[config.mk]
export PLATFORM = asap7
export DESIGN_NAME = sdram_init_seq
export DESIGN_NICKNAME = d
export VERILOG_FILES = /design/src/rtl/sdram_defines.sv /design/src/rtl/sdram_init_seq.sv
export SDC_FILE = /design/constraint.sdc
export NUM_CORES = 1
export LEC_CHECK = 0
export ABC_AREA = 0
export BUFFER_PORTS_ARGS = -buffer_cell BUFx3_ASAP7_75t_R
export CAP_MARGIN = 20
export CORE_ASPECT_RATIO = 1.1
export CORE_MARGIN = 1
export CORE_UTILIZATION = 25
export CORNER = TC
export DETAILED_ROUTE_END_ITERATION = 6
export PLACE_DENSITY_LB_ADDON = 0.3
export RECOVER_POWER = 100
export SLEW_MARGIN = 25
export SYNTH_ARGS = -nofsm -noshare
export SYNTH_HDL_FRONTEND = slang
export SYNTH_SLANG_ARGS = --single-unit
[constraint.sdc]
# times in ps, capacitances in fF
create_clock -name clk -period 320 [get_ports clk]
set_input_delay 32 -clock clk [delete_from_list [all_inputs] [get_ports clk]]
set_output_delay 32 -clock clk [all_outputs]
set_load 2 [all_outputs]
[src/rtl/sdram_defines.sv]
// Shared SDRAM definitions: command encodings, init-sequencer state encoding and address bit positions.
// The SDRAM controller imports this package too.
package sdram_defines;

  // Command word layout is {cs_n, ras_n, cas_n, we_n}
  localparam logic [3:0] CMD_NOP          = 4'b0111;
  localparam logic [3:0] CMD_PRECHARGE    = 4'b0010;
  localparam logic [3:0] CMD_AUTO_REFRESH = 4'b0001;
  localparam logic [3:0] CMD_LOAD_MODE    = 4'b0000;

  // A10 selects all banks on PRECHARGE
  localparam int A10_BIT = 10;

  typedef enum logic [3:0] {
    ST_WAIT_LOCK,
    ST_POWERUP,
    ST_PRECHARGE,
    ST_WAIT_RP,
    ST_REFRESH,
    ST_WAIT_RFC,
    ST_LOAD_MODE,
    ST_WAIT_MRD,
    ST_DONE
  } init_state_t;

endpackage

[src/rtl/sdram_init_seq.sv]
// SDRAM power-up initialisation sequencer: CKE/NOP wait, precharge-all, auto refreshes, mode register load.
// All outputs are registered and are decoded from the state being entered, so they always match the current state.
module sdram_init_seq
  import sdram_defines::*;
#(
  parameter int          POWERUP_CYCLES = 20000,
  parameter int          T_RP           = 2,
  parameter int          T_RFC          = 7,
  parameter int          T_MRD          = 2,
  parameter int          REFRESH_COUNT  = 2,
  parameter logic [11:0] MODE_REG       = 12'h032
) (
  input  logic        clk,
  input  logic        rst,
  input  logic        locked,
  output logic        sd_cke,
  output logic [3:0]  sd_cmd,
  output logic [11:0] sd_addr,
  output logic [1:0]  sd_ba,
  output logic        init_done
);

  localparam int MAX_A  = (POWERUP_CYCLES > T_RP) ? POWERUP_CYCLES : T_RP;
  localparam int MAX_B  = (T_RFC > T_MRD) ? T_RFC : T_MRD;
  localparam int MAX_D  = (MAX_A > MAX_B) ? MAX_A : MAX_B;
  localparam int CW     = $clog2(MAX_D) + 1;
  localparam int RW     = $clog2(REFRESH_COUNT) + 1;

  // Wait states last T-1 cycles, so a counter loaded with T-2 expires on its last cycle
  localparam logic [CW-1:0] PU_LOAD  = CW'(POWERUP_CYCLES - 1);
  localparam logic [CW-1:0] RP_LOAD  = CW'((T_RP  > 1) ? T_RP  - 2 : 0);
  localparam logic [CW-1:0] RFC_LOAD = CW'((T_RFC > 1) ? T_RFC - 2 : 0);
  localparam logic [CW-1:0] MRD_LOAD = CW'((T_MRD > 1) ? T_MRD - 2 : 0);
  localparam logic [RW-1:0] REF_TARGET = RW'(REFRESH_COUNT);

  init_state_t     state_q, state_d;
  logic [CW-1:0]   cnt_q, cnt_d;
  logic [RW-1:0]   ref_q, ref_d;
  logic [3:0]      cmd_d;
  logic [11:0]     addr_d;

  always_ff @(posedge clk) begin
    if (rst) begin
      state_q   <= ST_WAIT_LOCK;
      cnt_q     <= '0;
      ref_q     <= '0;
      sd_cke    <= 1'b0;
      sd_cmd    <= CMD_NOP;
      sd_addr   <= '0;
      sd_ba     <= '0;
      init_done <= 1'b0;
    end else begin
      state_q   <= state_d;
      cnt_q     <= cnt_d;
      ref_q     <= ref_d;
      sd_cke    <= (state_d != ST_WAIT_LOCK);
      sd_cmd    <= cmd_d;
      sd_addr   <= addr_d;
      sd_ba     <= '0;
      init_done <= (state_d == ST_DONE);
    end
  end

  always_comb begin
    state_d = state_q;
    cnt_d   = (cnt_q != '0) ? cnt_q - 1'b1 : '0;
    ref_d   = ref_q;
    if (state_q != ST_WAIT_LOCK && !locked) begin
      // Losing lock anywhere restarts the whole sequence, CKE included
      state_d = ST_WAIT_LOCK;
      cnt_d   = '0;
      ref_d   = '0;
    end else begin
      case (state_q)
        ST_WAIT_LOCK: begin
          cnt_d = '0;
          ref_d = '0;
          if (locked) begin
            state_d = ST_POWERUP;
            cnt_d   = PU_LOAD;
          end
        end
        ST_POWERUP: if (cnt_q == '0) state_d = ST_PRECHARGE;
        ST_PRECHARGE: begin
          if (T_RP > 1) begin
            state_d = ST_WAIT_RP;
            cnt_d   = RP_LOAD;
          end else begin
            state_d = ST_REFRESH;
          end
        end
        ST_WAIT_RP: if (cnt_q == '0) state_d = ST_REFRESH;
        ST_REFRESH: begin
          ref_d = ref_q + 1'b1;
          if (T_RFC > 1) begin
            state_d = ST_WAIT_RFC;
            cnt_d   = RFC_LOAD;
          end else if (ref_d >= REF_TARGET) begin
            state_d = ST_LOAD_MODE;
          end else begin
            state_d = ST_REFRESH;
          end
        end
        ST_WAIT_RFC: begin
          if (cnt_q == '0) state_d = (ref_q >= REF_TARGET) ? ST_LOAD_MODE : ST_REFRESH;
        end
        ST_LOAD_MODE: begin
          if (T_MRD > 1) begin
            state_d = ST_WAIT_MRD;
            cnt_d   = MRD_LOAD;
          end else begin
            state_d = ST_DONE;
          end
        end
        ST_WAIT_MRD: if (cnt_q == '0) state_d = ST_DONE;
        ST_DONE:     cnt_d = '0;
        default: begin
          state_d = ST_WAIT_LOCK;
          cnt_d   = '0;
          ref_d   = '0;
        end
      endcase
    end
  end

  always_comb begin
    cmd_d  = CMD_NOP;
    addr_d = '0;
    case (state_d)
      ST_PRECHARGE: begin
        cmd_d           = CMD_PRECHARGE;
        addr_d[A10_BIT] = 1'b1;
      end
      ST_REFRESH:   cmd_d = CMD_AUTO_REFRESH;
      ST_LOAD_MODE: begin
        cmd_d  = CMD_LOAD_MODE;
        addr_d = MODE_REG;
      end
      default: ;
    endcase
  end

endmodule

; ---- Word-level counts from Yosys, hierarchy flattened
; Cells that the tools add are included.
[word_totals]
ff_bits = 40
out_inout_bits = 20
input_bits = 3
[op_classes]
n_addsub = 2
muxes = 15
eq_ne = 12
n_lt_le_gt_ge = 1
n_reduce_logical = 10
[ops]
columns = cell, count
row1 = one-hot mux 16 bit (3 select lines), 1
row2 = one-hot mux 4 bit (9 select lines), 1
row3 = == test 4 x 3 -> 1 bit (second input constant), 6
row4 = two-way mux 4 bit, 6
row5 = logical NOT 16 bit, 1
row6 = two-way mux 16 bit, 1
row7 = nonzero test 16 bit, 1
row8 = subtractor 16 x 1 -> 16 bit (second input constant), 1
row9 = two-way mux 15 bit, 1
row10 = == test 4 x 2 -> 1 bit (second input constant), 3
row11 = one-hot mux 3 bit (3 select lines), 1
row12 = == test 4 bit (second input constant), 2
row13 = nonzero test 4 bit, 2
row14 = OR reduction 7 bit, 1
row15 = two-way mux 6 bit, 1
row16 = == test 4 x 1 -> 1 bit (second input constant), 1
row17 = logical NOT 4 bit, 1
row18 = one-hot mux 2 bit (2 select lines), 1
row19 = OR reduction 4 bit, 1
row20 = adder 2 x 1 -> 2 bit (second input constant), 1
row21 = greater-or-equal comparator 2 bit (second input constant), 1
row22 = two-way mux 2 bit, 1
row23 = OR reduction 2 bit, 1
row24 = logical AND 1 bit, 1
row25 = other kinds (2), 2

; ---- Depth between registers and ports, before layout
; Gate-level depths: netlist of run 1.
[logic_depth]
word_depth = 7
ltp_mapped = 8
mapped_depth_nobuf = 6

; ---- Least setup slack after synthesis of run 1
; OpenSTA, ideal clock, no wires.
[synth_timing]
path_type = register to register
startpoint = register cnt_q[0]
endpoint = register sd_addr[5]
t_required_ps = 299.4
arrival_ps = 280.9
n_path_buf = 1
path_slack_ps = 18.5
stages_incl_launch_ff = 8
cell_sequence = DFFHQNx1 AND5x2 AND4x1 BUFx6f NAND3x2 OAI21x1 AND2x4 AND5x2
[synth_between]
elab_chain_cells = 6
elab_cells_between_ends = 9
cone_classes = 1 x eq/ne / 7 x mux / 1 x reduce/logical
[synth_rtl]
columns = item, line_no
row1 = "start, declared", sdram_init_seq.sv:37  ; logic [CW-1:0] cnt_q, cnt_d;
row2 = "start signal, assigned", sdram_init_seq.sv:54  ; cnt_q <= cnt_d;
row3 = logical NOT 16 bit *, --
row4 = two-way mux 4 bit (on tied branches), --
row5 = one-hot mux 4 bit (9 select lines) *, sdram_init_seq.sv:74  ; case (state_q)
row6 = two-way mux 4 bit *, sdram_init_seq.sv:68  ; if (state_q != ST_WAIT_LOCK && !locked) begin
row7 = == test 4 x 3 -> 1 bit *, sdram_init_seq.sv:129  ; case (state_d)
row8 = two-way mux 6 bit *, sdram_init_seq.sv:129
row9 = "end signal, assigned", sdram_init_seq.sv:58  ; sd_addr <= addr_d;
row10 = "end, declared", sdram_init_seq.sv:18  ; output logic [11:0] sd_addr,
; Every way passes the cells marked *; elsewhere a longest branch is shown, timed or not.
; A chain may end at the register's enable or synchronous reset.

; ---- Final worst setup path of run 1
[layout_timing]
startpoint = register cnt_q[2]
endpoint = register sd_addr[5]
; The elaborated chain is that of the path after synthesis.

==> results of run 1 <==
-- Yosys cell counts (all sizes together), types with 2 or more instances --
master | count | area, µm²
NOR2 | 2 | 0.175
INV | 17 | 0.744
AND2 | 13 | 1.20
OA21 | 9 | 0.919
AND3 | 18 | 1.69
AO21 | 14 | 1.22
XOR2 | 2 | 0.321
AND5 | 4 | 1.17
XNOR2 | 8 | 1.28
NAND2 | 7 | 0.612
AND4 | 5 | 0.510
OR2 | 2 | 0.204
AOI21 | 6 | 0.700
DFFHQN | 28 | 8.16
OA211 | 3 | 0.350
BUF | 18 | 1.43
OAI21 | 4 | 0.467
-- report_power, final --
part	internal, mW	leakage (nW)	switching, mW	total [mW]
Combinational	0.0564	14.7	0.0477	0.104
Sequential	0.117	6.20	0.00768	0.125
Clock	0.00989	0.205	0.0300	0.0399
-- cells by family after synthesis --
kind of cell / share of synthesized area, %
AOI/OAI and AO/OA: 18.1
xor gates and xnor gates: 7.37
buffers and inverters: 9.98
DFF: 37.5
other: 0.201
and+or+nand+nor: 26.9
-- cells in the final DEF, fill, tap and decap left out --
| cell type | synthesis | final |
|---|---|---|
| DFFHQNx1 | 28 | 28 |
| AND3x1 | 17 | 18 |
| AO22x1 | 1 | 1 |
| XOR2x2 | 2 | 2 |
| AND2x2 | 12 | 12 |
| AO21x1 | 14 | 14 |
| OA211x2 | 3 | 3 |
| AND5x1 | 0 | 1 |
| AOI22x1 | 1 | 1 |
| NOR2x1 | 2 | 2 |
| TIELOx1 | 1 | 11 |
| NAND3x2 | 1 | 1 |
| OR2x4 | 1 | 1 |
| AND4x1 | 5 | 5 |
| AND2x4 | 1 | 1 |
| OR2x2 | 1 | 1 |
| XNOR2x2 | 8 | 8 |
| AOI21x1 | 6 | 6 |
| OAI21x1 | 4 | 4 |
| OA21x2 | 9 | 9 |
| AND5x2 | 4 | 3 |
| INVx1 | 17 | 17 |
| BUFx3 | 3 | 11 |
| NAND2x1 | 7 | 7 |
| BUFx2 | 14 | 15 |
-- worst register-to-register path, stage delays in order, from the launching register on --
cell	delay (ps)
DFFHQNx1	65
AND5x2	48
AND4x1	65
AND5x2	55
OA21x2	27
AND5x2	40
-- cell type report --
class                      instances  area, µm²
fill                             388       59.1
clock buffer                       3      0.219
tie                               11      0.481
inverter                          17      0.744
multi-input combinational        100       11.1
tap                               70       2.04
sequential                        28       8.16
timing repair buffer              23       1.84
-- layer usage --
layer,vias up,GRT usage [%]
M6,0,0
M3,50,6.36
M1,564,-
M7,-,0
M4,12,0.614
M5,0,1.68
M2,687,7.72
-- worst paths after layout --
check                           cells after the start  startpoint    endpoint  slack (ps)
worst max-delay path                                5    cnt_q[2]  sd_addr[5]          10
worst min register to register                      2    cnt_q[7]    cnt_q[7]          78
worst min-delay path                                3      locked      sd_cke           3
worst max register to register                      5    cnt_q[2]  sd_addr[5]          10
-- repair_timing --
item | in CTS | in global routing
setup endpoints to repair | 0 | 0
endpoints found under the hold margin | 1 | 0
setup buffers | 0 | 0
hold buffers | 2 | 0
-- stage by stage --
stage	area (µm²)	instances	hold slack (ps)	setup slack [ps]
finish	24.6	252	2.52	10.3
global route	24.6	252	2.32	2.01
CTS	25.0	252	1.86	8.72
detailed placement	24.7	247	46.8	11.5
global placement	24.7	247	47.3	14.9
floorplan	22.2	174	26.7	18.5
-- state kept, by name, summed over array words and instances, names as in the netlist --
register   count
cnt_q         16
sd_cmd         3
init_done      1
sd_addr        2
sd_cke         1
ref_q          2
state_q        3
==> impl_metrics.env, run 1 <==
export IMPL_die_area_um2=128
export IMPL_synth_main_ff_cell="DFFHQNx1"
export IMPL_clkSinkCount=28
export IMPL_grtUsageTotal_pct=3.35
export IMPL_clk_pin_slew_ps=47
export IMPL_critical_path_cell_chain="AND5x2 -> AND4x1 -> AND5x2 -> OA21x2 -> AND5x2"
export IMPL_row_count=35
export IMPL_die_w_um=10.9
export IMPL_wl_um=328
export IMPL_status="complete, no violations"
export IMPL_cp_required_ps=361
export IMPL_cap_viol_max_count=0
export IMPL_root_buffer="BUFx2"
export IMPL_ant_nets=0
export IMPL_seq_area_frac_synth_pct=37.5
export IMPL_finalClockSkew_ps=5.96
export IMPL_drive_above_1_share_pct=36.8
export IMPL_grt_pass1_vias=1254
export IMPL_cts_buffers=3
export IMPL_clock_latency_ps=52
export IMPL_cts_tree="built"
export IMPL_worstPathArrival_ps=350
export IMPL_dr_pass1_iters=2
export IMPL_grt_ovfl_total=0
export IMPL_tightest_slew_ps=82.8
export IMPL_vias=1313
export IMPL_yosys_cell_types_count=26
export IMPL_finalPower_mw=0.269
export IMPL_rsz0062_at_grt="no"
export IMPL_power_density_nw_per_um2=10900
export IMPL_crit_family="simple AND/OR/NAND/NOR gates"
export IMPL_p_leak_nw=21.1
export IMPL_hold_violations=0
export IMPL_cts_resized=0
export IMPL_routabilityCongestion=0.508
export IMPL_period_minus_slack_ps=310
export IMPL_crit_slowest_cell="AND4x1"
export IMPL_crit_path_start_kind="flop"
export IMPL_h_tree_depth=1
export IMPL_grt_max_degree=15
export IMPL_drc_errors=0
export IMPL_yosys_warnings=1
export IMPL_ys_ff_latch=28
export IMPL_synthArstFlopShare_pct=0
export IMPL_first_iter_violations=15
export IMPL_area_delta_synth_final_pct=12.9
export IMPL_routedWlPerCell_um=1.30
export IMPL_cp_end_kind="flop"
export IMPL_max_freq_mhz=3230
export IMPL_hpwl_um=254
export IMPL_m3_length_um=151
export IMPL_crit_buf_inv=0
export IMPL_critPathKind="flop to flop"
export IMPL_final_util_pct=29.4
export IMPL_relSlewSlack_pct=74.1
export IMPL_critical_path_max_fanout=8
export IMPL_avgViaCountPerCell=5.21
export IMPL_insertedDiodeCount=0
export IMPL_hp_class="input port to flop"
export IMPL_drt_m2_wl_um=145
export IMPL_cts_buffer_depth=2
export IMPL_ios=23
export IMPL_fin_crit_sh_pct=96.8
export IMPL_synthCells=164
export IMPL_final_max_slew_viol_count=0
export IMPL_irDropWorstVdd_mv=1.78
export IMPL_core_area_um2=83.7
export IMPL_netlist_area_um2=21.8
export IMPL_setup_tns_ps=0
export IMPL_initial_utilization_pct=26.0
export IMPL_syn_avg_cell_area_um2=0.133
export IMPL_layout_nets=187
export IMPL_die_h_um=11.8
export IMPL_critPathMaxStageDelay_ps=65
export IMPL_setup_viol=0
export IMPL_port_buffers=11
export IMPL_grt_pass1_wl_um=564
export IMPL_wl_m4_um=15
export IMPL_cp_common_cell="AND5x2"
export IMPL_routed_top_layer="M5"
Note: power is estimated with default switching activity, not from simulation.
==> run 2: changes to the inputs <==
ABC_AREA = 1   (was 0)
==> run 2 against run 1 <==
Effect of this change:
- worst setup slack improved by 16 ps
- critical endpoint is now sd_cmd[0]
- critical path type unchanged
- clock skew decreased by 0.53 ps
- worst hold slack improved by 1.9 ps
- largest cell class unchanged
- non-clock buffer count decreased by 10
==> impl_metrics.env, run 2 <==
export IMPL_grt_pass1_vias=1308
export IMPL_rrSetupSlack_ps=26
export IMPL_ios=23
export IMPL_regMostFlops="cnt_q"
export IMPL_post_dp_cell_area_um2=24.8
export IMPL_grtUsageTotal_pct=3.08
export IMPL_setup_tns_ps=0
export IMPL_hold_violations=0
export IMPL_setup_viol=0
export IMPL_r2r_end="sd_cmd[0]"
export IMPL_hold_end="sd_cke"
export IMPL_worstPathArrival_ps=332
export IMPL_yosys_area_share_simple_pct=30.9
export IMPL_cap_viol_max_count=0
export IMPL_seq_area_frac_synth_pct=36.6
export IMPL_critPathKind="flop to flop"
export IMPL_synth_fa_ha_area_share_pct=0
export IMPL_routedWlPerCell_um=1.21
export IMPL_avgViaCountPerCell=4.88
export IMPL_synth_most_common_cell="DFFHQNx1"
export IMPL_synth_compound_area_share_pct=16.2
export IMPL_period_minus_slack_ps=294
export IMPL_netSwitchingFraction_pct=37.2
export IMPL_synth_comb_area_leader="simple AND/OR/NAND/NOR gates"
export IMPL_h_tree_depth=1
export IMPL_hpwl_um=265
export IMPL_tightest_slew_ps=50.8
export IMPL_clkSinkCount=28
export IMPL_whs_path_depth=3
export IMPL_synth_main_ff_cell="DFFHQNx1"
export IMPL_core_area_um2=87.1
export IMPL_insertedDiodeCount=0
export IMPL_drt_m2_wl_um=127
export IMPL_intPower_mw=0.199
export IMPL_m3_length_um=157
export IMPL_post_cts_setup_buffer_count=0
export IMPL_layout_top_registers="cnt_q: 16 flops, sd_cmd: 3 flops, state_q: 3 flops"
export IMPL_grt_pass1_wl_um=537
export IMPL_drc_errors=0
export IMPL_power_frac_seq_pct=43.0
export IMPL_yosys_warnings=1
export IMPL_final_util_pct=28.5
export IMPL_layout_nets=196
export IMPL_status="complete, no violations"
export IMPL_cts_buffer_depth=2
export IMPL_finalClockSkew_ps=5.43
export IMPL_critical_path_max_fanout=5
export IMPL_wl_m4_um=22
export IMPL_synth_area_leaders="DFFHQNx1 (37%), NAND2x2 (5.9%), NOR2x1 (5.9%)"
export IMPL_clock_latency_ps=52
export IMPL_netlist_top_cells_count="DFFHQNx1 (28), INVx1 (26), NOR2x1 (15)"
export IMPL_max_freq_mhz=3400
export IMPL_ys_ff_latch=28
export IMPL_clock_power_share_pct=12.4
export IMPL_r2r_cells=11
export IMPL_die_w_um=11.0
export IMPL_fin_crit_sh_pct=91.9
export IMPL_final_common_cell="INVx1"
export IMPL_netSwitchingPower_mw=0.118
export IMPL_relSlewSlack_pct=84.1
export IMPL_r2r_start="cnt_q[0]"
export IMPL_port_buffers=11
export IMPL_cp_end_kind="flop"
export IMPL_routabilityCongestion=0.494
export IMPL_synth_xor_xnor_area_share_pct=5.04
export IMPL_grt_max_degree=15
export IMPL_cp_required_ps=358
export IMPL_synth_top_cell_by_area="DFFHQNx1"
export IMPL_largest_reg_flops=16
export IMPL_power_share_combinational_pct=44.6
export IMPL_hold_start="rst"
export IMPL_ant_nets=0
export IMPL_initial_utilization_pct=25.6
export IMPL_syn_avg_cell_area_um2=0.125
export IMPL_synth_top_cell_area_share_pct=36.6
export IMPL_mostFrequentLayoutCells="INVx1 (29), DFFHQNx1 (28), NOR2x1 (16), NAND2x1 (13), BUFx2 (12)"
export IMPL_wl_um=319
export IMPL_die_h_um=11.9
export IMPL_cts_buffers=3
export IMPL_design_area_um2=24.8
export IMPL_drive_above_1_share_pct=31.4
export IMPL_crit_path_start_kind="flop"
export IMPL_synthCells=179
export IMPL_row_count=36
export IMPL_first_iter_violations=11
export IMPL_vias=1283
export IMPL_synthArstFlopShare_pct=0
export IMPL_cts_tree="built"
export IMPL_grt_ovfl_total=0
export IMPL_yosys_cell_types_count=29
export IMPL_final_max_slew_viol_count=0
export IMPL_netlist_area_um2=22.3
export IMPL_dr_pass1_iters=2
export IMPL_area_delta_synth_final_pct=11.4
export IMPL_die_area_um2=131
export IMPL_clk_pin_slew_ps=45
export IMPL_rsz0062_at_grt="no"
export IMPL_root_buffer="BUFx2"
export IMPL_hp_class="input port to flop"
export IMPL_p_leak_nw=20.3
export IMPL_irDropWorstVdd_mv=2.39
export IMPL_power_density_nw_per_um2=12800
==> run 2: cell count changes after synthesis, moves of 3 or more <==
cell / change
AND4x1: -5
INVx1: +9
AO21x1: -4
BUFx3: -3
NOR2x1: +13
AND3x1: -10
INVx2: +4
AND5x2: -4
OA21x2: -3
NAND2x2: +9
XNOR2x2: -3
NOR2x2: +3
NAND2x1: +6
==> run 2: worst max-delay path, stage by stage, from the launching register on <==
cell and delay, ps:
DFFHQNx1 76, NAND2x2 26, NOR2x2 20, NAND2x2 24
NOR2x1 26, NAND2x2 20, NAND2x2 12, NAND2x2 16
INVx2 13, NAND2x2 15, NOR2x2 16, OAI21x1 15
==> run 2: how the worst max path moves through the flow <==
stage               slack, ps         to  depth (start not counted)       from
detailed placement         35  sd_cmd[0]                         11   cnt_q[0]
floorplan                  47  sd_cmd[0]                         11   cnt_q[0]
global placement           36  sd_cmd[0]                          9  cnt_q[10]
global route               13  sd_cmd[0]                         11   cnt_q[0]
CTS                        29  sd_cmd[0]                         11   cnt_q[0]
finish                     26  sd_cmd[0]                         11   cnt_q[0]
==> run 2: kinds of logic (layout without fill, tap and decap cells) <==
| group | Yosys count | after routing |
|---|---|---|
| AO/OA/AOI/OAI | 33 | 33 |
| XOR/XNOR | 7 | 7 |
| buffers and inverters | 44 | 46 |
| flip-flops | 28 | 28 |
| other | 1 | 11 |
| AND/OR/NAND/NOR | 66 | 66 |
==> run 2: stage by stage <==
stage               hold WS, ps  total power [mW]  instances  setup WS, ps
detailed placement         52.0             0.287        259          34.7
floorplan                  26.7             0.275        189          47.1
global placement           52.3             0.288        259          35.7
global route               3.26             0.330        263          13.3
CTS                        2.97             0.324        263          29.3
finish                     4.42             0.317        263          25.8
==> run 2: what timing repair did <==
action / 4_1_cts / 5_1_grt
resized for setup: 0 / 0
endpoints found under the hold margin: 2 / 0
hold buffers: 1 / 0
==> run 2: power groups by stage <==
stage               clock network, mW  registers, mW  logic (mW)
detailed placement                  0          0.142       0.145
finish                         0.0393          0.136       0.141
CTS                            0.0411          0.137       0.146
global placement                    0          0.142       0.146
global route                   0.0430          0.137       0.150
floorplan                           0          0.141       0.134
==> run 2: layout make-up <==
cell class	count	area [µm²]
Clock buffer	3	0.219
Fill cell	429	62.3
Inverter	30	1.33
Multi-Input combinational cell	106	11.5
Sequential cell	28	8.16
Tap cell	72	2.10
Tie cell	11	0.481
Timing Repair Buffer	13	1.01
==> run 2: metal layers <==
| layer | GRT usage (%) | up-vias | part of all wire, % |
|---|---|---|---|
| M3 | 6.81 | 40 | 49 |
| M5 | 0.586 | 0 | 3.4 |
| M1 | - | 560 | - |
| M6 | 0 | 0 | 0 |
| M4 | 1.44 | 14 | 6.9 |
| M2 | 6.01 | 669 | 40 |
| M7 | 0 | - | 0 |
==> run 3: changes to the inputs <==
CORE_MARGIN = 1.5   (was 1)
==> run 3 against run 2 <==
Effect of this change:
- global-route usage decreased by 0.42 points
- worst hold slack got worse by 0.64 ps
- maximum frequency decreased by 0.82%
- wire length increased by 3.8%
- critical path type unchanged
- largest power group unchanged
==> impl_metrics.env, run 3 (synthesized netlist as in run 2, its figures left out) <==
export IMPL_cp_required_ps=361
export IMPL_clock_power_share_pct=12.4
export IMPL_ios=23
export IMPL_cp_common_cell="AND2x2"
export IMPL_status="complete, no violations"
export IMPL_largest_reg_flops=16
export IMPL_hold_start="rst"
export IMPL_root_buffer="BUFx2"
export IMPL_cp_end_kind="flop"
export IMPL_dp_cells=259
export IMPL_final_util_pct=28.5
export IMPL_hpwl_um=278
export IMPL_wl_um=331
export IMPL_wl_m4_um=22
export IMPL_clkSinkCount=28
export IMPL_r2r_end="cnt_q[13]"
export IMPL_h_tree_depth=1
export IMPL_critPathKind="flop to flop"
export IMPL_grt_ovfl_total=0
export IMPL_post_dp_cell_area_um2=24.8
export IMPL_critical_path_cell_chain="AND2x2 -> AO21x2 -> INVx2 -> OR3x1 -> INVx1 -> AND2x2 -> OA21x2"
export IMPL_row_count=36
export IMPL_worstPathArrival_ps=338
export IMPL_tightest_slew_ps=52.0
export IMPL_drc_errors=0
export IMPL_hold_violations=0
export IMPL_fillers=424
export IMPL_power_frac_seq_pct=43.0
export IMPL_max_freq_mhz=3370
export IMPL_dr_pass1_iters=2
export IMPL_setup_tns_ps=0
export IMPL_final_max_slew_viol_count=0
export IMPL_power_density_nw_per_um2=12800
export IMPL_startpoint="init_done"
export IMPL_relSlewSlack_pct=83.8
export IMPL_design_area_um2=24.8
export IMPL_p_leak_nw=20.2
export IMPL_r2r_start="init_done"
export IMPL_vias=1256
export IMPL_insertedDiodeCount=0
export IMPL_cap_viol_max_count=0
export IMPL_rsz0062_at_grt="no"
export IMPL_cts_resized=0
export IMPL_netSwitchingPower_mw=0.118
export IMPL_clk_pin_slew_ps=45
export IMPL_rrSetupSlack_ps=23
export IMPL_r2r_cells=7
export IMPL_cts_buffer_depth=2
export IMPL_die_area_um2=155
export IMPL_power_share_combinational_pct=44.6
export IMPL_crit_path_start_kind="flop"
export IMPL_grt_max_degree=15
export IMPL_setup_viol=0
export IMPL_cts_buffers=3
export IMPL_first_iter_violations=8
export IMPL_cts_tree="built"
export IMPL_crit_family="simple AND/OR/NAND/NOR gates"
export IMPL_finalClockSkew_ps=4.95
export IMPL_initial_utilization_pct=25.6
export IMPL_mostFrequentLayoutCells="INVx1 (28), DFFHQNx1 (28), NOR2x1 (16), NAND2x1 (13)"
export IMPL_routabilityCongestion=0.496
export IMPL_layout_nets=196
export IMPL_critical_path_max_fanout=13
export IMPL_drive_above_1_share_pct=32.5
export IMPL_final_cells=263
export IMPL_fin_crit_sh_pct=92.7
export IMPL_regMostFlops="cnt_q"
export IMPL_routedWlPerCell_um=1.26
export IMPL_die_w_um=12.0
export IMPL_avgViaCountPerCell=4.78
export IMPL_worst_path_stages=7
export IMPL_irDropWorstVdd_mv=2.20
export IMPL_port_buffers=11
export IMPL_area_delta_synth_final_pct=11.3
export IMPL_crit_slowest_cell="DFFHQNx1"
export IMPL_clock_latency_ps=51
export IMPL_drt_m2_wl_um=136
export IMPL_finalPower_mw=0.317
export IMPL_core_area_um2=87.1
export IMPL_die_h_um=12.9
export IMPL_ant_nets=0
export IMPL_m3_length_um=165
export IMPL_intPower_mw=0.199
export IMPL_layout_top_registers="cnt_q: 16 flops, sd_cmd: 3 flops, state_q: 3 flops"
export IMPL_critPathMaxStageDelay_ps=77
export IMPL_grt_pass1_wl_um=551
export IMPL_critPathCapture="cnt_q[13]"
export IMPL_crit_buf_inv=2
export IMPL_grt_pass1_vias=1267
export IMPL_netSwitchingFraction_pct=37.2
export IMPL_hp_class="input port to flop"
export IMPL_period_minus_slack_ps=297
export IMPL_grtUsageTotal_pct=2.66
[run 3: metrics by stage]
stage               setup slack, ps  hold WS [ps]
CTS                            28.8          3.56
floorplan                      47.1          26.7
global route                   8.52          2.87
detailed placement             34.8          52.2
finish                         23.4          3.78
global placement               36.2          52.4
[run 3: metal layers]
metal | GRT usage (%) | vias up | share of wire [%]
M4 | 1.48 | 13 | 6.6
M3 | 5.66 | 34 | 50
M7 | 0 | - | 0
M2 | 5.22 | 650 | 41
M6 | 0 | 0 | 0
M1 | - | 559 | -
M5 | 0.504 | 0 | 2.1
[run 3: worst min-delay path: stages]
cell and delay (ps):
BUFx2 13, BUFx3 20, AOI21x1 10
[run 3: power by group through the flow]
stage	logic [mW]	registers [mW]	clock network (mW)
after floorplan	0.134	0.141	0
after global placement	0.146	0.142	0
after detailed placement	0.146	0.141	0
after CTS	0.147	0.137	0.0406
after global routing	0.150	0.138	0.0424
final	0.141	0.137	0.0394
[run 3: final cells by class]
type                            instances  area, µm²  share of cell area [%]
Clock buffer                            3      0.219                   0.881
Inverter                               30       1.34                    5.41
Multi-Input combinational cell        106       11.5                    46.4
Sequential cell                        28       8.16                    32.9
Tap cell                               72       2.10                    8.46
Tie cell                               11      0.481                    1.94
Timing Repair Buffer                   13       1.01                    4.05
[run 3: worst min-delay path by stage]
stage	slack, ps	depth (start not counted)	endpoint
6_report	4	3	sd_cke
2_1_floorplan	27	1	sd_cke
3_3_place_gp	52	2	sd_cke
3_5_place_dp	52	2	sd_cke
5_1_grt	3	3	sd_cke
4_1_cts	4	3	sd_cke
[run 3: repair_timing]
item | in CTS | in global routing
hold endpoints to repair | 2 | 0
hold buffers | 1 | 0
endpoints found under the setup margin | 0 | 0
setup buffers | 0 | 0
